--- config.mk ---
export PLATFORM = ihp-sg13g2
export DESIGN_NAME = vga_vram_arbiter
export DESIGN_NICKNAME = d
export VERILOG_FILES = /design/src/rtl/vga_vram_arbiter.sv
export SDC_FILE = /design/constraint.sdc
export NUM_CORES = 1
export LEC_CHECK = 0
export BUFFER_PORTS_ARGS = -buffer_cell sg13g2_buf_2
export CAP_MARGIN = 20
export CORE_MARGIN = 20
export CORE_UTILIZATION = 30
export CTS_BUF_LIST = sg13g2_buf_4
export CTS_CLUSTER_SIZE = 7
export DETAILED_ROUTE_END_ITERATION = 10
export GPL_TIMING_DRIVEN = 0
export PLACE_DENSITY = 0.53
export SLEW_MARGIN = 20
export SYNTH_ARGS = -nofsm -noshare
export SYNTH_HDL_FRONTEND = slang
export SYNTH_SLANG_ARGS = --single-unit
--- constraint.sdc ---
create_clock -name clk -period 1.9 [get_ports clk]
set_input_delay 0.095 -clock clk [delete_from_list [all_inputs] [get_ports clk]]
set_output_delay 0.095 -clock clk [all_outputs]
set_load 0.02 [all_outputs]
--- src/rtl/vga_vram_arbiter.sv ---
// rtl/vga_vram_arbiter.sv - VRAM arbiter between VGA scan-out fetches and a pixel writer
module vga_vram_arbiter #(
  parameter logic [9:0] HBP  = 10'd144,
  parameter logic [9:0] VBP  = 10'd31,
  parameter int         FB_W = 160,
  parameter int         FB_H = 120
) (
  input  logic        clk,
  input  logic        clr_n,
  input  logic [9:0]  hc,
  input  logic [9:0]  vc,
  input  logic        hsync,
  input  logic        vsync,
  input  logic        wr_valid,
  input  logic [14:0] wr_addr,
  input  logic [7:0]  wr_data,
  output logic        wr_ready,
  output logic        ram_en,
  output logic        ram_we,
  output logic [14:0] ram_addr,
  output logic [7:0]  ram_wdata,
  input  logic [7:0]  ram_rdata,
  output logic [7:0]  pix_out,
  output logic        hsync_o,
  output logic        vsync_o,
  output logic        de_o,
  output logic        vblank
);

  localparam logic [9:0]  HEND    = HBP + 10'd639;
  localparam logic [9:0]  VEND    = VBP + 10'd479;
  localparam logic [14:0] FB_SIZE = 15'(FB_W * FB_H);

  logic        v_act;
  logic        active;
  logic        slot;
  logic [7:0]  row;
  logic [7:0]  col;
  logic [14:0] row15;
  logic [14:0] rd_addr;
  logic [1:0]  rd_p;
  logic [2:0]  hs_p;
  logic [2:0]  vs_p;
  logic [2:0]  de_p;
  logic [7:0]  hold;

  assign v_act  = (vc >= VBP) && (vc <= VEND);
  assign active = v_act && (hc >= HBP) && (hc <= HEND);
  assign slot   = active && (hc[1:0] == 2'b00);
  assign vblank = !v_act;

  // Each framebuffer byte covers a 4x4 block of screen pixels.
  assign row     = 8'((vc - VBP) >> 2);
  assign col     = 8'((hc - HBP) >> 2);
  assign row15   = {7'd0, row};
  assign rd_addr = (row15 << 7) + (row15 << 5) + {7'd0, col};

  // The display owns every fetch slot; the writer gets everything else.
  assign wr_ready = clr_n && !slot;

  always_ff @(posedge clk) begin
    if (!clr_n) begin
      ram_en    <= 1'b0;
      ram_we    <= 1'b0;
      ram_addr  <= 15'd0;
      ram_wdata <= 8'd0;
      rd_p      <= 2'b00;
      hs_p      <= 3'b111;
      vs_p      <= 3'b111;
      de_p      <= 3'b000;
      hold      <= 8'd0;
    end else begin
      if (slot) begin
        ram_en   <= 1'b1;
        ram_we   <= 1'b0;
        ram_addr <= rd_addr;
      end else if (wr_valid && wr_ready && (wr_addr < FB_SIZE)) begin
        ram_en    <= 1'b1;
        ram_we    <= 1'b1;
        ram_addr  <= wr_addr;
        ram_wdata <= wr_data;
      end else begin
        // Out-of-range writes are consumed here without touching the RAM.
        ram_en <= 1'b0;
        ram_we <= 1'b0;
      end
      // Read data appears two edges after the fetch address is registered.
      rd_p <= {rd_p[0], slot};
      if (rd_p[1]) hold <= ram_rdata;
      hs_p <= {hs_p[1:0], hsync};
      vs_p <= {vs_p[1:0], vsync};
      de_p <= {de_p[1:0], active};
    end
  end

  assign hsync_o = hs_p[2];
  assign vsync_o = vs_p[2];
  assign de_o    = de_p[2];
  assign pix_out = de_o ? hold : 8'd0;

endmodule

--- ihp-sg13g2_excerpts/config.mk ---
# From ihp-sg13g2/config.mk (excerpt)
# A value set with ?= is a default, which the design's own settings replace.
export DONT_USE_CELLS += \
sg13g2_lgcp_1 \
sg13g2_sighold \
sg13g2_slgcp_1 \
sg13g2_dfrbp_2
export IO_PLACER_V ?= Metal2
export IO_PLACER_H ?= Metal3
export CORE_MARGIN ?= 17.5
export PLACE_DENSITY ?= 0.65
export MIN_ROUTING_LAYER    ?= Metal2
export MAX_ROUTING_LAYER    ?= Metal5
--- ihp-sg13g2_excerpts/tech.lef ---
# From ihp-sg13g2/lef/sg13g2_tech.lef (excerpt)
LAYER Metal1
  TYPE ROUTING ;
  DIRECTION HORIZONTAL ;
  PITCH 0.42 ;
  WIDTH 0.16 ;
END Metal1
LAYER Metal2
  TYPE ROUTING ;
  DIRECTION VERTICAL ;
  PITCH 0.48 ;
  WIDTH 0.20 ;
END Metal2
LAYER Metal3
  TYPE ROUTING ;
  DIRECTION HORIZONTAL ;
  PITCH 0.42 ;
  WIDTH 0.20 ;
END Metal3
LAYER Metal4
  TYPE ROUTING ;
  DIRECTION VERTICAL ;
  PITCH 0.48 ;
  WIDTH 0.20 ;
END Metal4
LAYER Metal5
  TYPE ROUTING ;
  DIRECTION HORIZONTAL ;
  PITCH 0.42 ;
  WIDTH 0.20 ;
END Metal5
# From ihp-sg13g2/lef/sg13g2_stdcell.lef (excerpt)
SITE CoreSite
  CLASS CORE ;
  SIZE 0.48 BY 3.78 ;
END CoreSite
--- ihp-sg13g2_excerpts/setRC.tcl ---
# From ihp-sg13g2/setRC.tcl (excerpt)
# Resistance in kohm and capacitance in pF, per um of wire. Final timing uses extracted values instead.
set_layer_rc -layer Metal2 -resistance 2.53519E-03 -capacitance 1.69121E-04
set_layer_rc -layer Metal3 -resistance 1.54329E-03 -capacitance 1.82832E-04
set_layer_rc -layer Metal4 -resistance 6.31424E-04 -capacitance 1.66454E-04
set_layer_rc -layer Metal5 -resistance 6.84051E-04 -capacitance 8.57431E-05
set_wire_rc -signal -resistance 2.07259E-03 -capacitance 1.73072E-04
set_wire_rc -clock -resistance 2.48603E-03 -capacitance 1.44812E-04
--- ihp-sg13g2_excerpts/cells.lib ---
/* An excerpt, not the whole library; the values are those that the flow read. Cells: for some kinds
   of gate, the type with the most instances after synthesis of run 1. Some cells of the worst setup
   path after layout of run 1 are included. Delay tables are given for some arcs of that path, cut
   to the rows and columns near its slews and loads. Further tables are examples, with their first
   few index points only. Other cells, attributes and tables are omitted. */
/* ihp-sg13g2/lib/sg13g2_stdcell_typ_1p20V_25C.lib */
library (sg13g2_stdcell_typ_1p20V_25C) {
  delay_model : table_lookup;
  capacitive_load_unit (1,pf);
  leakage_power_unit : "1pW";
  time_unit : "1ns";
  voltage_unit : "1V";
  input_threshold_pct_fall : 50;
  input_threshold_pct_rise : 50;
  nom_temperature : 25;
  nom_voltage : 1.2;
  output_threshold_pct_fall : 50;
  output_threshold_pct_rise : 50;
  slew_lower_threshold_pct_fall : 20;
  slew_lower_threshold_pct_rise : 20;
  slew_upper_threshold_pct_fall : 80;
  slew_upper_threshold_pct_rise : 80;
  operating_conditions (sg13g2_stdcell_typ_1p20V_25C) {
    process : 1;
    temperature : 25;
    voltage : 1.2;
  }
  lu_table_template (TIMING_DELAY_7x7ds1) {
    variable_1 : input_net_transition;
    variable_2 : total_output_net_capacitance;
  }
  power_lut_template (passive_POWER_7x1ds1) {
    variable_1 : input_transition_time;
  }
  cell (sg13g2_a21oi_1) {
    area : 9.072;
    cell_leakage_power : 114.477;
    pin (Y) {
      direction : "output";
      function : "!((A1*A2)+B1)";
    }
    pin (A1) {
      direction : "input";
      capacitance : 0.00301392;
      rise_capacitance : 0.00298592;
      fall_capacitance : 0.00304192;
    }
    pin (A2) {
      direction : "input";
      capacitance : 0.00304949;
      rise_capacitance : 0.00309582;
      fall_capacitance : 0.00300316;
    }
    pin (B1) {
      direction : "input";
      capacitance : 0.00287829;
      rise_capacitance : 0.0029488;
      fall_capacitance : 0.00280779;
    }
  }
  cell (sg13g2_and2_1) {
    area : 9.072;
    pin (X) {
      direction : "output";
      function : "(A*B)";
      timing () {
        related_pin : "B";
        timing_sense : positive_unate;
        timing_type : combinational;
        cell_fall (TIMING_DELAY_7x7ds1) {
          index_1 ("0.0186, 0.0966, 0.174");
          index_2 ("0.001, 0.0234");
          values ( \
            "0.0614448, 0.117965", \
            "0.0973659, 0.155017", \
            "0.120862, 0.179861" \
          );
        }
      }
    }
    pin (A) {
      direction : "input";
      capacitance : 0.00254256;
      rise_capacitance : 0.00254437;
      fall_capacitance : 0.00254074;
    }
    pin (B) {
      direction : "input";
      capacitance : 0.00253612;
      rise_capacitance : 0.0025895;
      fall_capacitance : 0.00248274;
    }
  }
  cell (sg13g2_and4_1) {
    area : 14.5152;
    pin (X) {
      direction : "output";
      function : "(A*B*C*D)";
      timing () {
        related_pin : "A";
        timing_sense : positive_unate;
        timing_type : combinational;
        cell_fall (TIMING_DELAY_7x7ds1) {
          index_1 ("0.0186, 0.0966");
          index_2 ("0.001, 0.0234");
          values ( \
            "0.0635453, 0.120534", \
            "0.0992837, 0.157571" \
          );
        }
      }
    }
    pin (A) {
      direction : "input";
      capacitance : 0.00236977;
      rise_capacitance : 0.0023564;
      fall_capacitance : 0.00238314;
    }
    pin (B) {
      direction : "input";
      capacitance : 0.00249579;
      rise_capacitance : 0.00253026;
      fall_capacitance : 0.00246131;
    }
    pin (C) {
      direction : "input";
      capacitance : 0.00249119;
      rise_capacitance : 0.00253497;
      fall_capacitance : 0.00244741;
    }
    pin (D) {
      direction : "input";
      capacitance : 0.00249915;
      rise_capacitance : 0.00255237;
      fall_capacitance : 0.00244592;
    }
  }
  cell (sg13g2_buf_8) {
    area : 23.5872;
    pin (X) {
      direction : "output";
      function : "A";
      timing () {
        related_pin : "A";
        timing_sense : positive_unate;
        timing_type : combinational;
        cell_fall (TIMING_DELAY_7x7ds1) {
          index_1 ("0.0186, 0.0966");
          index_2 ("0.001, 0.1872");
          values ( \
            "0.0630408, 0.128584", \
            "0.100198, 0.166951" \
          );
        }
      }
    }
    pin (A) {
      direction : "input";
      capacitance : 0.00856578;
      rise_capacitance : 0.00870885;
      fall_capacitance : 0.00842272;
    }
  }
  cell (sg13g2_dfrbpq_1) {
    area : 48.9888;
    cell_leakage_power : 510.516;
    pin (Q) {
      direction : "output";
      function : "IQ";
    }
    pin (CLK) {
      direction : "input";
      capacitance : 0.00276968;
      rise_capacitance : 0.00296935;
      fall_capacitance : 0.00253673;
      internal_power () {
        rise_power (passive_POWER_7x1ds1) {
          index_1 ("0.0186, 0.0966, 0.174");
          values ( \
            "0.0110468, 0.0106605, 0.0106869" \
          );
        }
      }
    }
    pin (D) {
      direction : "input";
      capacitance : 0.00141962;
      rise_capacitance : 0.00140953;
      fall_capacitance : 0.00142972;
    }
    pin (RESET_B) {
      direction : "input";
      capacitance : 0.00508666;
      rise_capacitance : 0.00509659;
      fall_capacitance : 0.00507838;
    }
    ff (IQ,IQN) {
      clear : "RESET_B'";
      clocked_on : "CLK";
      next_state : "D";
    }
  }
  cell (sg13g2_nand2_1) {
    area : 7.2576;
    cell_leakage_power : 81.2456;
    pin (Y) {
      direction : "output";
      function : "!(A*B)";
    }
    pin (A) {
      direction : "input";
      capacitance : 0.00288593;
      rise_capacitance : 0.00292764;
      fall_capacitance : 0.00284422;
    }
    pin (B) {
      direction : "input";
      capacitance : 0.00297812;
      rise_capacitance : 0.00309603;
      fall_capacitance : 0.0028602;
    }
  }
  cell (sg13g2_nand3_1) {
    area : 9.072;
    pin (Y) {
      direction : "output";
      function : "!(A*B*C)";
      timing () {
        related_pin : "B";
        timing_sense : negative_unate;
        timing_type : combinational;
        cell_fall (TIMING_DELAY_7x7ds1) {
          index_1 ("0.0186, 0.0966");
          index_2 ("0.001, 0.0234");
          values ( \
            "0.0533148, 0.188643", \
            "0.0793009, 0.223065" \
          );
        }
      }
    }
    pin (A) {
      direction : "input";
      capacitance : 0.00287977;
      rise_capacitance : 0.00291574;
      fall_capacitance : 0.0028438;
    }
    pin (B) {
      direction : "input";
      capacitance : 0.00300949;
      rise_capacitance : 0.00311491;
      fall_capacitance : 0.00290407;
    }
    pin (C) {
      direction : "input";
      capacitance : 0.00297917;
      rise_capacitance : 0.00310025;
      fall_capacitance : 0.00285809;
    }
  }
  cell (sg13g2_nor2_1) {
    area : 7.2576;
    cell_leakage_power : 82.9235;
    pin (Y) {
      direction : "output";
      function : "!(A+B)";
    }
    pin (A) {
      direction : "input";
      capacitance : 0.00304068;
      rise_capacitance : 0.00301218;
      fall_capacitance : 0.00306918;
    }
    pin (B) {
      direction : "input";
      capacitance : 0.00291906;
      rise_capacitance : 0.00299277;
      fall_capacitance : 0.00284534;
    }
  }
  cell (sg13g2_nor3_1) {
    area : 9.072;
    pin (Y) {
      direction : "output";
      function : "!(A+B+C)";
      timing () {
        related_pin : "B";
        timing_sense : negative_unate;
        timing_type : combinational;
        cell_rise (TIMING_DELAY_7x7ds1) {
          index_1 ("0.0186, 0.0966, 0.174");
          index_2 ("0.001, 0.0234");
          values ( \
            "0.0713288, 0.270165", \
            "0.0964829, 0.298894", \
            "0.112423, 0.325133" \
          );
        }
      }
    }
    pin (A) {
      direction : "input";
      capacitance : 0.00301098;
      rise_capacitance : 0.00297013;
      fall_capacitance : 0.00305182;
    }
    pin (B) {
      direction : "input";
      capacitance : 0.00302226;
      rise_capacitance : 0.00301265;
      fall_capacitance : 0.00303188;
    }
    pin (C) {
      direction : "input";
      capacitance : 0.00289876;
      rise_capacitance : 0.00297618;
      fall_capacitance : 0.00282134;
    }
  }
}
## Word-level counts from Yosys, hierarchy flattened

Index checks and enable logic that the tools add are counted.

- Bits in registers: 44
- Input port bits: 56
- Output and inout port bits: 38
- Logic and storage cells: 38

- Order comparisons: 5
- Multiplexer cells: 5
- Reductions and logical operators: 13
- Bitwise operators: 2
- Add/sub/neg operators: 4

Operators by type and width:

| cell | count |
|---|---|
| 15-bit 2-to-1 mux | 2 |
| 15-bit by 13-bit adder with 15-bit output | 1 |
| 15-bit by 8-bit adder with 15-bit output | 1 |
| 15-bit less-than comparator (second input constant) | 1 |
| 10-bit by 5-bit >= comparator with 1-bit output (second input constant) | 1 |
| 10-bit by 8-bit >= comparator with 1-bit output (second input constant) | 1 |
| 10-bit <= comparator (second input constant) | 1 |
| 10-bit by 9-bit <= comparator with 1-bit output (second input constant) | 1 |
| 10-bit by 5-bit subtractor with 10-bit output (second input constant) | 1 |
| 10-bit by 8-bit subtractor with 10-bit output (second input constant) | 1 |
| 8-bit 2-to-1 mux | 1 |
| 1-bit logical AND | 7 |
| 1-bit logical NOT | 2 |
| 2-bit logical NOT | 1 |
| 1-bit 2-to-1 mux | 2 |
| 1-bit inverter | 2 |
| 2-bit AND reduction | 1 |
| 2-bit nonzero test | 1 |
| 2-bit OR reduction | 1 |

## Logic depth before layout (Yosys ltp)

Gate-level depths: netlist of run 1.

- Depth after elaboration: 11
- Gate-level depth with buffers: 14
- Mapped depth without buffers: 9

## Worst setup path before layout of run 1

No wires, ideal clock.

- Path type: input to register
- Start: input vc[0]
- End: register ram_addr[9]
- Required time: 1.771 ns
- Setup time: 0.129 ns
- Data arrival time: 1.593 ns
- Path slack: 0.177 ns
- Stages on the path: 14
- Path buffers: 5
- Cell sequence: buf_4 and4_1 buf_8 and2_1 buf_2 nand4_1 nand3_1 or4_1 buf_4 nand3_1 buf_2 mux2_1 nor2_1 nor3_1

- Word-level cells in the longest chain between the ends: 10
- Elaborated cells between the ends (all ways): 15
- Those cells by class: add/sub: 3; order compare: 2; mux: 1; reduce/logical: 9

RTL lines:

| element | RTL line | text |
|---|---|---|
| from (decl) | 11 | `input logic [9:0] vc,` |
| branches (longest 10 deep; another with 15-bit by 13-bit adder with 15-bit output) | n/a |  |
| to (signal assigned) | 76 | `ram_addr <= rd_addr;` |
| to (signal assigned) | 80 | `ram_addr <= wr_addr;` |
| to (decl) | 20 | `output logic [14:0] ram_addr,` |

Parallel ways; which one is timed is not known.
A chain may end at the register's enable or synchronous reset.

## Worst setup path after layout of run 1

- Start: input vc[2]
- End: register de_p[0]

- Word-level cells in the longest chain between the ends: 4
- Elaborated cells between the ends (all ways): 5
- Those cells by class: order compare: 2; reduce/logical: 3

RTL lines:

| element | RTL line | text |
|---|---|---|
| 10-bit by 5-bit >= comparator with 1-bit output or 10-bit by 9-bit <= comparator with 1-bit output (tied branches) | 47 | `assign v_act = (vc >= VBP) && (vc <= VEND);` |
| 1-bit logical AND * | 47 |  |
| 1-bit logical AND * (2 in a row) | 48 | `assign active = v_act && (hc >= HBP) && (hc <= HEND);` |
| to (signal assigned) | 92 | `de_p <= {de_p[1:0], active};` |
| to (decl) | 44 | `logic [2:0] de_p;` |

Mark *: on every way between the ends. The rest lies on a longest branch, timed or not.

## Use of the excerpt's cells after synthesis of run 1

Cells by type:

| cell type | count | area of all instances (sq um) |
|---|---|---|
| nand2_1 | 45 | 326.6 |
| nor2_1 | 45 | 326.6 |
| dfrbpq_1 | 44 | 2155.5 |
| a21oi_1 | 36 | 326.6 |
| and2_1 | 18 | 163.3 |
| nand3_1 | 17 | 154.2 |
| nor3_1 | 15 | 136.1 |
| buf_8 | 5 | 117.9 |
| and4_1 | 2 | 29.0 |
| types not in the excerpt (29) | 183 | 2171.5 |
| all cells | 410 | 5907.4 |

## Slew, load and delay along the final worst setup path of run 1

Loads are pin plus wire capacitance. Wire resistance can move a delay away from a plain table lookup.

- Path type: input to register
- Arrival at the input port: 0.0950 ns

Arcs:

| cell type | pins | edges | input wire delay (ns) | input slew (ns) | load capacitance (pF) | arc delay (ns) | output arrival (ns) |
|---|---|---|---|---|---|---|---|
| buf_8 | A -> X | fall -> fall | 0.0001 | 0.0002 | 0.0170 | 0.0599 | 0.1550 |
| buf_8 | A -> X | fall -> fall | 0.0001 | 0.0211 | 0.0380 | 0.0772 | 0.2322 |
| and4_1 | A -> X | fall -> fall | 0.0001 | 0.0288 | 0.0090 | 0.0885 | 0.3208 |
| buf_8 | A -> X | fall -> fall | 0.0001 | 0.0404 | 0.0365 | 0.0856 | 0.4065 |
| and2_1 | B -> X | fall -> fall | 0.0012 | 0.0290 | 0.0106 | 0.0904 | 0.4981 |
| buf_8 | A -> X | fall -> fall | 0.0001 | 0.0423 | 0.0398 | 0.0877 | 0.5859 |
| nand4_1 | A -> Y | fall -> rise | 0.0008 | 0.0301 | 0.0036 | 0.0386 | 0.6252 |
| nand3_1 | B -> Y | rise -> fall | 0.0000 | 0.0527 | 0.0202 | 0.1838 | 0.8090 |
| buf_1 | A -> X | fall -> fall | 0.0005 | 0.1850 | 0.0041 | 0.1155 | 0.9250 |
| buf_1 | A -> X | fall -> fall | 0.0000 | 0.0288 | 0.0033 | 0.0626 | 0.9876 |
| buf_1 | A -> X | fall -> fall | 0.0000 | 0.0207 | 0.0100 | 0.0758 | 1.0635 |
| buf_1 | A -> X | fall -> fall | 0.0002 | 0.0398 | 0.0036 | 0.0680 | 1.1318 |
| buf_1 | A -> X | fall -> fall | 0.0000 | 0.0219 | 0.0043 | 0.0622 | 1.1940 |
| buf_1 | A -> X | fall -> fall | 0.0001 | 0.0232 | 0.0080 | 0.0720 | 1.2660 |
| buf_1 | A -> X | fall -> fall | 0.0002 | 0.0339 | 0.0078 | 0.0760 | 1.3421 |
| buf_1 | A -> X | fall -> fall | 0.0001 | 0.0335 | 0.0048 | 0.0683 | 1.4106 |
| buf_1 | A -> X | fall -> fall | 0.0000 | 0.0249 | 0.0032 | 0.0609 | 1.4715 |
| buf_1 | A -> X | fall -> fall | 0.0000 | 0.0205 | 0.0039 | 0.0608 | 1.5322 |
| buf_1 | A -> X | fall -> fall | 0.0000 | 0.0223 | 0.0084 | 0.0725 | 1.6048 |
| buf_1 | A -> X | fall -> fall | 0.0001 | 0.0350 | 0.0082 | 0.0773 | 1.6822 |
| buf_1 | A -> X | fall -> fall | 0.0001 | 0.0346 | 0.0039 | 0.0665 | 1.7488 |
| buf_1 | A -> X | fall -> fall | 0.0000 | 0.0225 | 0.0043 | 0.0624 | 1.8112 |
| nor3_1 | B -> Y | fall -> rise | 0.0000 | 0.0232 | 0.0030 | 0.0906 | 1.9019 |

- Data arrival time: 1.9019 ns
- Required time: 2.0056 ns
- Path slack: 0.1037 ns

==> results.cfg, run 1 <==
[route]
first_iter_violations = 134
drtPass1Iterations = 4
wl_per_cell_um = 24.4
drc = 0
wl_um = 14800
vias = 3272
drt-vias-per-instance = 5.41
drtAntennaViolNets = 0

[place]
port_buffers = 83
dp_cells = 560
hpwlAfterDp_um = 11700
post-place-ws_ns = -0.417
place.gp.congestion = 0.542

[cells_and_area]
seq_area_mm2 = 0.00216
nFillCells = 1289
area_delta_synth_final_pct = 28.7
num_antenna_cells = 0
final_core_util = 0.399
final_cell_mix = buf_2, buf_1, nor2_1, nand2_1
instances_no_fill = 605
layout.nets = 659
drive_gt1_frac = 0.210
final_common_cell = buf_2
multi_input_area_mm2 = 0.00318

[clock_tree]
htreeDepth = 3
path_clk_slew_ns = 0.04
numCtsBuffers = 9
cts.sinks = 44
clockBufferDepth = 2
cts_tree = done
clock_latency_ns = 0.24
root_buffer = buf_4

[yosys]
synth.area.top_cells = dfrbpq_1, mux2_1, a21oi_1
ys_warn_count = 1
synth_comb_area_leader = simple AND/OR/NAND/NOR gates
synth_compound_area_frac = 0.131
synth_top_area_share = 0.365
syn-instance-count = 410
synth_xor_xnor_area_share = 0.0590
synth.yosys.seq_area_share = 0.365
synth_seq_cells = 44
muxShareOfSynthArea = 0.0679
synth_top_area_cell = dfrbpq_1
synthFlopType = dfrbpq_1
syn_area_mm2 = 0.00591
yosysUniqueCellTypes = 38
synthSimpleGateAreaFrac = 0.280
synth.avg_cell_area_um2 = 14.4

[floorplan]
die_y_um = 180
core_mm2 = 0.0191
num_rows = 36
start_util = 0.310
fp.dieW_um = 180
die_area_mm2 = 0.0325
taps = 0
ios = 94

[sta]
fin_crit_sh = 0.945
worst-slew-pin-transition_ns = 0.327
max_clock_freq_ghz = 0.557
finalHoldViolCount = 0
hold-worst-slack_ns = 0.0222
period_needed_ns = 1.80
finalClockSkew_ns = 0.00463
fin_ws_ns = 0.104
max_slew_margin = 0.869
finalMaxSlewViolations = 0
drv_fanout = 0
finalSetupViolCount = 0

[power_and_ir_drop]
power.density_mw_per_mm2 = 281
seqPwrFrac = 0.608
power.internal_uw = 1680
ir_drop_v = 0.00658
leakage_uw = 0.743
clockPowerShare = 0.185
power_frac_comb = 0.207
p_sw_uw = 459
switching_share = 0.215

[setup_path]
path_cells = buf_8, buf_8, and4_1, buf_8, and2_1, buf_8, nand4_1, nand3_1, buf_1, buf_1, buf_1, buf_1, buf_1, buf_1, buf_1, buf_1, buf_1, buf_1, buf_1, buf_1, buf_1, buf_1, nor3_1
critPathSlowestCell = nand3_1
ff2ff_setup_slack_ns = 1.03
worst-endpoint-arrival_ns = 1.90
required_ns = 2.01
cp-startpoint = vc[2]
crit_path_start_kind = primary input
critPathMaxStageDelay_ns = 0.18
reg2reg_to = hold[4]
path_class = primary input to flop
cpMostUsedCell = buf_1
crit_path_end_kind = flop
crit_path_max_fanout = 8
r2r_start = rd_p[1]
reg2regPathDepth = 5

[global_routing]
grt_pass1_wl_um = 22200
gr-total-overflow = 0
gr-usage-all-layers = 0.0598
grt_pass1_vias = 3375
grt_max_degree = 9
grt_antenna_before_repair = 0

[status]
status = finished, final reports clean

[worst_hold_path]
hold_depth = 3
worstHoldStart = wr_data[5]
min_to = ram_wdata[5]
holdCritPathClass = primary input to flop

[run]
drv_cap = 0
-- power groups by stage --
stage,registers (uW),clock network [uW],logic (uW)
detailed placement,1320,0,415
finish,1300,396,441
CTS,1300,413,431
global placement,1310,0,401
global route,1300,451,486
floorplan,1330,0,260
-- stage by stage --
| step | power, uW | cell area [um^2] | TNS [ns] |
|---|---|---|---|
| detailed placement | 1730 | 7150 | -7.97 |
| global route | 2240 | 7600 | -0.0170 |
| global placement | 1720 | 6970 | -0.0903 |
| CTS | 2140 | 7470 | 0 |
| floorplan | 1590 | 6220 | 0 |
| finish | 2140 | 7600 | 0 |
-- worst max-delay path by stage --
stage,cells past startpoint,slack [ns],endpoint
5_1_grt,15,-0.01,wr_ready
2_1_floorplan,14,0.18,ram_addr[9]
3_5_place_dp,13,-0.42,ram_addr[12]
6_report,23,0.10,de_p[0]
3_3_place_gp,11,-0.06,ram_addr[12]
4_1_cts,17,0.01,ram_wdata[7]
-- logic make-up after synthesis --
| family | Yosys count |
|---|---|
| AND/OR/NAND/NOR | 188 |
| other | 1 |
| multiplexers | 22 |
| flip-flops | 44 |
| XOR/XNOR | 24 |
| AO/OA/AOI/OAI | 78 |
| buffers and inverters | 53 |
-- cell usage after synthesis, types with 2 or more instances --
cell and number:
a21o_1 5, a21oi_1 36, a221oi_1 6, a22oi_1 8, and2_1 18, and3_1 6, and4_1 2, buf_1 22
buf_16 2, buf_2 4, buf_4 5, buf_8 5, dfrbpq_1 44, inv_1 12, inv_2 2, mux2_1 21
nand2_1 45, nand2b_1 20, nand3_1 17, nand3b_1 4, nand4_1 3, nor2_1 45, nor2b_1 2, nor3_1 15
nor4_1 3, nor4_2 2, o21ai_1 23, xnor2_1 20, xor2_1 4
-- metal layers --
layer   wire length [um]  part of all wire  global-route usage
Metal5                 0                 0                   0
Metal4               403             0.027                   0
Metal3              6320              0.43              0.0906
Metal2              8030              0.54               0.157
-- worst max-delay path, delay by kind of cell --
kind                   cells  cell delay, ns
AND/OR/NAND/NOR            5            0.49
buffers and inverters     18            1.33
-- state kept, by name, indices dropped and copies added, names as in the netlist --
register	count
ram_addr	15
hold	8
ram_wdata	8
de_p	3
hs_p	3
vs_p	3
rd_p	2
ram_en	1
ram_we	1
-- area by class of cell --
type,count,area share
plain buffers,38,0.0647
tie cells,44,0.0420
flip-flops and latches,44,0.284
clock inverters,4,0.00286
multi-input cells,312,0.418
inverters,15,0.0119
clock buffers,9,0.0172
repair buffers,139,0.160
-- repair_timing --
action,in CTS,in global routing
hold endpoints to repair,1,2
pin swaps,5,5
setup buffers,20,10
gates resized for setup,4,7
setup endpoints to repair,20,21
hold buffers,1,2
Power figures use the tool's default switching activity.
==> run 2: changes to the inputs <==
- HOLD_SLACK_MARGIN: unset -> 0.05
==> run 2 against run 1 <==
Effect of this change:
- critical path depth is the same
- maximum frequency rose by 0.25%
- core utilization is 1.5 points higher
- final cell count up 2.8%
- via count increased by 2.0%
- cell area increased by 3.8%
- combinational power grew 5.4%
- die area unchanged
- highest routed layer unchanged
- sequential share of layout area is 1.0 points lower
- setup slack gained 0.0044 ns
- largest cell class unchanged
- worst hold slack better by 0.049 ns
==> results.cfg, run 2 (same netlist as run 1, synthesis figures left out) <==
[cells_and_area]
final_cell_area_mm2 = 0.00789
num_antenna_cells = 0
layout.nets = 676
drive_gt1_frac = 0.204
instances_no_fill = 622
regMostFlops = ram_addr
nFillCells = 1262
reg_top3 = ram_addr x15, hold x8, ram_wdata x8
final_common_cell = buf_2
largest_register_ffs = 15
area_delta_synth_final_pct = 33.6
final_cell_mix = buf_2, buf_1, nor2_1, nand2_1
final_core_util = 0.414

[sta]
finalHoldViolCount = 0
finalSetupViolCount = 0
worst-slew-pin-transition_ns = 0.333
max_clock_freq_ghz = 0.558
fin_crit_sh = 0.943
fin_ws_ns = 0.108
period_needed_ns = 1.79
finalMaxSlewViolations = 0
drv_fanout = 0
finalClockSkew_ns = 0.00536
max_slew_margin = 0.867

[global_routing]
use_metal2 = 0.160
grt_pass1_vias = 3452
grt_antenna_before_repair = 0
grtUsagemetal4 = 0
gr-usage-all-layers = 0.0608
grt_max_degree = 9
gr-total-overflow = 0
grt_use_metal3 = 0.0908
grt_pass1_wl_um = 22700
grt-busiest-layer = Metal2

[setup_path]
crit_path_start_kind = primary input
path_class = primary input to flop
r2r_start = rd_p[1]
worst-endpoint-arrival_ns = 1.90
crit_path_max_fanout = 8
reg2regPathDepth = 5
ff2ff_setup_slack_ns = 1.03
cp-startpoint = vc[2]
required_ns = 2.01
crit_path_end_kind = flop

[place]
post-place-ws_ns = -0.417
place.gp.congestion = 0.542
place_area_mm2 = 0.00715
hpwlAfterDp_um = 11700
port_buffers = 83
dp_cells = 560

[route]
wl_um = 15000
drc = 0
drtPass1Iterations = 4
drtAntennaViolNets = 0
vias = 3337
drt-vias-per-instance = 5.36
first_iter_violations = 146
wl_per_cell_um = 24.1

[clock_tree]
path_clk_slew_ns = 0.05
cts_tree = done
numCtsBuffers = 9
cts.sinks = 44
htreeDepth = 3
root_buffer = buf_4
clockBufferDepth = 2
clock_latency_ns = 0.23

[worst_hold_path]
worstHoldStart = hc[4]
holdCritPathClass = primary input to flop
hold_depth = 3

[status]
status = finished, final reports clean

[power_and_ir_drop]
power.density_mw_per_mm2 = 274
ir_drop_v = 0.00669
leakage_uw = 0.732

[floorplan]
die_area_mm2 = 0.0325
ios = 94
taps = 0
core_mm2 = 0.0191
fp.dieW_um = 180
die_y_um = 180
start_util = 0.310
num_rows = 36

[run]
drv_cap = 0
## run 2: changes by cell type in the layout (fill, tap and decap cells not counted), sizes merged
cell / previous run / this run
dlygate4sd3: 3 / 21
buf: 183 / 182
## run 2: cell type report
cell class,count,area (um^2),area share
plain buffers,38,492,0.0623
inverters,15,90.7,0.0115
repair buffers,156,1500,0.190
flip-flops and latches,44,2160,0.273
tie cells,44,319,0.0405
clock buffers,9,131,0.0165
multi-input cells,312,3180,0.403
clock inverters,4,21.8,0.00276
## run 2: metal layers
layer / vias up / wire length, um
Metal3: 41 / 6330
Metal2: 1490 / 8480
Metal5: - / 0
Metal1: 1806 / -
Metal4: 0 / 170
## run 2: metrics by stage
step | setup TNS, ns | power, uW | hold slack, ns
after global routing | -0.0269 | 2260 | 0.0503
after floorplan | 0 | 1590 | 0.192
after global placement | -0.0903 | 1720 | 0.252
after CTS | 0 | 2170 | 0.0521
after detailed placement | -7.97 | 1730 | 0.252
final | 0 | 2160 | 0.0717
## run 2: path summary, 6_finish.rpt
kind                       to
setup / recovery      de_p[0]
hold / removal    ram_addr[2]
setup reg to reg      hold[4]
hold reg to reg       de_p[1]
## run 2: worst max-delay path: stages
cell     delay, ns
buf_8         0.06
buf_8         0.08
and4_1        0.09
buf_8         0.09
and2_1        0.09
buf_8         0.09
nand4_1       0.04
nand3_1       0.20
buf_1         0.12
buf_1         0.06
buf_1         0.07
buf_1         0.07
buf_1         0.06
buf_1         0.07
buf_1         0.07
buf_1         0.07
buf_1         0.06
buf_1         0.06
buf_1         0.07
buf_1         0.07
buf_1         0.07
buf_1         0.07
nor3_2        0.08
## run 2: what timing repair did
item	CTS	global route
pin swaps	5	5
cloned	0	0
setup buffers	20	9
hold buffers	21	0
endpoints found under the hold margin	23	0
resized for setup	4	7
endpoints found under the setup margin	20	21
## run 2: where the power goes
group	internal [uW]	switching (uW)
Sequential	1290	11.4
Combinational	228	237
Clock	180	214
==> run 3: changes to the inputs <==
- MAX_ROUTING_LAYER: unset -> Metal4
==> run 3 against run 2 <==
Effect of this change:
- core utilization unchanged
- setup slack better by 0.011 ns
- worst hold slack about the same
- clock-buffer cell count unchanged
- highest routed layer unchanged
- power about the same
- largest power group unchanged
- non-clock buffer count unchanged
- die area unchanged
- maximum frequency up 0.63%
- critical path type unchanged
- largest cell class unchanged
==> results.cfg, run 3 (same netlist as run 1, synthesis figures left out) <==
[route]
wl_metal4_um = 327
vias = 3323
drc = 0
first_iter_violations = 139
wl_um = 15000
drt-vias-per-instance = 5.34
dr_wl_metal3_um = 6330
drtAntennaViolNets = 0
drtPass1Iterations = 4
wirelength_metal2_um = 8300
wl_per_cell_um = 24.0

[power_and_ir_drop]
power.density_mw_per_mm2 = 273
leakage_uw = 0.732
power_uw = 2160
ir_drop_v = 0.00668

[sta]
max_clock_freq_ghz = 0.562
period_needed_ns = 1.78
finalSetupViolCount = 0
finalMaxSlewViolations = 0
fin_crit_sh = 0.937
drv_fanout = 0
fin_ws_ns = 0.119
worst-slew-pin-transition_ns = 0.324
max_slew_margin = 0.871
finalHoldViolCount = 0
finalClockSkew_ns = 0.00486

[setup_path]
crit_path_start_kind = primary input
worst-endpoint-arrival_ns = 1.89
crit_path_max_fanout = 8
critPathSlowestCell = and4_1
crit_path_end_kind = flop
cpMostUsedCell = buf_1
critPathMaxStageDelay_ns = 0.15
path_class = primary input to flop
path_cells = buf_8, buf_8, and4_1, buf_8, and2_1, buf_8, nand4_1, nand3_1, buf_1, buf_1, buf_1, buf_1, buf_1, buf_1, buf_1, buf_1, buf_1, buf_1, buf_1, buf_1, buf_1, buf_1, nor3_2
required_ns = 2.01

[cells_and_area]
layout.nets = 676
nFillCells = 1262
regMostFlops = ram_addr
num_antenna_cells = 0
multi_input_area_mm2 = 0.00318
reg_top3 = ram_addr x15, hold x8, ram_wdata x8
final_core_util = 0.414
largest_register_ffs = 15
seq_area_mm2 = 0.00216
drive_gt1_frac = 0.204
final_common_cell = buf_2
final_cell_mix = buf_2, buf_1, nor2_1, nand2_1
area_delta_synth_final_pct = 33.6

[place]
post-place-ws_ns = -0.417
hpwlAfterDp_um = 11700
place.gp.congestion = 0.675
port_buffers = 83

[clock_tree]
clockBufferDepth = 2
numCtsBuffers = 9
root_buffer = buf_4
path_clk_slew_ns = 0.05
cts_tree = done
clock_latency_ns = 0.23
cts.sinks = 44
htreeDepth = 3

[floorplan]
start_util = 0.310
ios = 94
die_y_um = 180
taps = 0
num_rows = 36
die_area_mm2 = 0.0325
core_mm2 = 0.0191
fp.dieW_um = 180

[global_routing]
gr-usage-all-layers = 0.0844
gr-total-overflow = 0
grt_max_degree = 9
grt_pass1_wl_um = 22800
grt_antenna_before_repair = 0
grt_pass1_vias = 3470

[worst_hold_path]
holdCritPathClass = primary input to flop

[status]
status = finished, final reports clean

[run]
drv_cap = 0
==> run 3: cell counts in the layout (fill, tap and decap cells not counted) <==
No cell type changed its count.
==> run 3: worst max-delay path: cells and delay by family <==
kind	cells	cell delay [ns]
AND/OR/NAND/NOR	5	0.50
buffers and inverters	18	1.30
==> run 3: routing by layer <==
layer	share of wire	vias to the layer above	global-route usage
Metal2	0.56	1468	0.160
Metal3	0.42	51	0.0908
Metal4	0.022	0	0
Metal5	0	-	-
Metal1	-	1804	-
==> run 3: path summary, 6_finish.rpt <==
check | start | endpoint | slack, ns | cells after the start
hold reg to reg | de_p[0] | de_p[1] | 0.26 | 1
setup reg to reg | rd_p[1] | hold[4] | 1.04 | 5
setup / recovery | vc[2] | de_p[0] | 0.12 | 23
hold / removal | hc[4] | ram_addr[2] | 0.07 | 3
==> run 3: area by class of cell <==
class | instances | area share
buffer | 38 | 0.0623
clock buffer | 9 | 0.0165
clock inverter | 4 | 0.00276
inverter | 15 | 0.0115
multi-input combinational | 312 | 0.403
sequential | 44 | 0.273
tie | 44 | 0.0405
timing repair buffer | 156 | 0.190
==> run 3: what timing repair did <==
item,in CTS,in global routing
hold buffers,21,0
pin swaps,5,5
hold endpoints to repair,23,0
setup endpoints to repair,20,21
resized for setup,4,7
setup buffers,20,9
==> run 3: stage by stage <==
| stage | area (um^2) | cells | setup TNS (ns) | hold WS [ns] |
|---|---|---|---|---|
| after floorplan | 6220 | 453 | 0 | 0.192 |
| after global placement | 6970 | 536 | -0.0903 | 0.252 |
| after detailed placement | 7150 | 560 | -7.97 | 0.252 |
| after CTS | 7800 | 614 | 0 | 0.0521 |
| after global routing | 7890 | 622 | -0.0288 | 0.0503 |
| final | 7890 | 622 | 0 | 0.0715 |
==> run 3: report_power, final <==
part / internal (uW) / switching, uW / total [uW]
logic: 228 / 237 / 465
registers: 1290 / 11.2 / 1300
clock network: 180 / 213 / 394
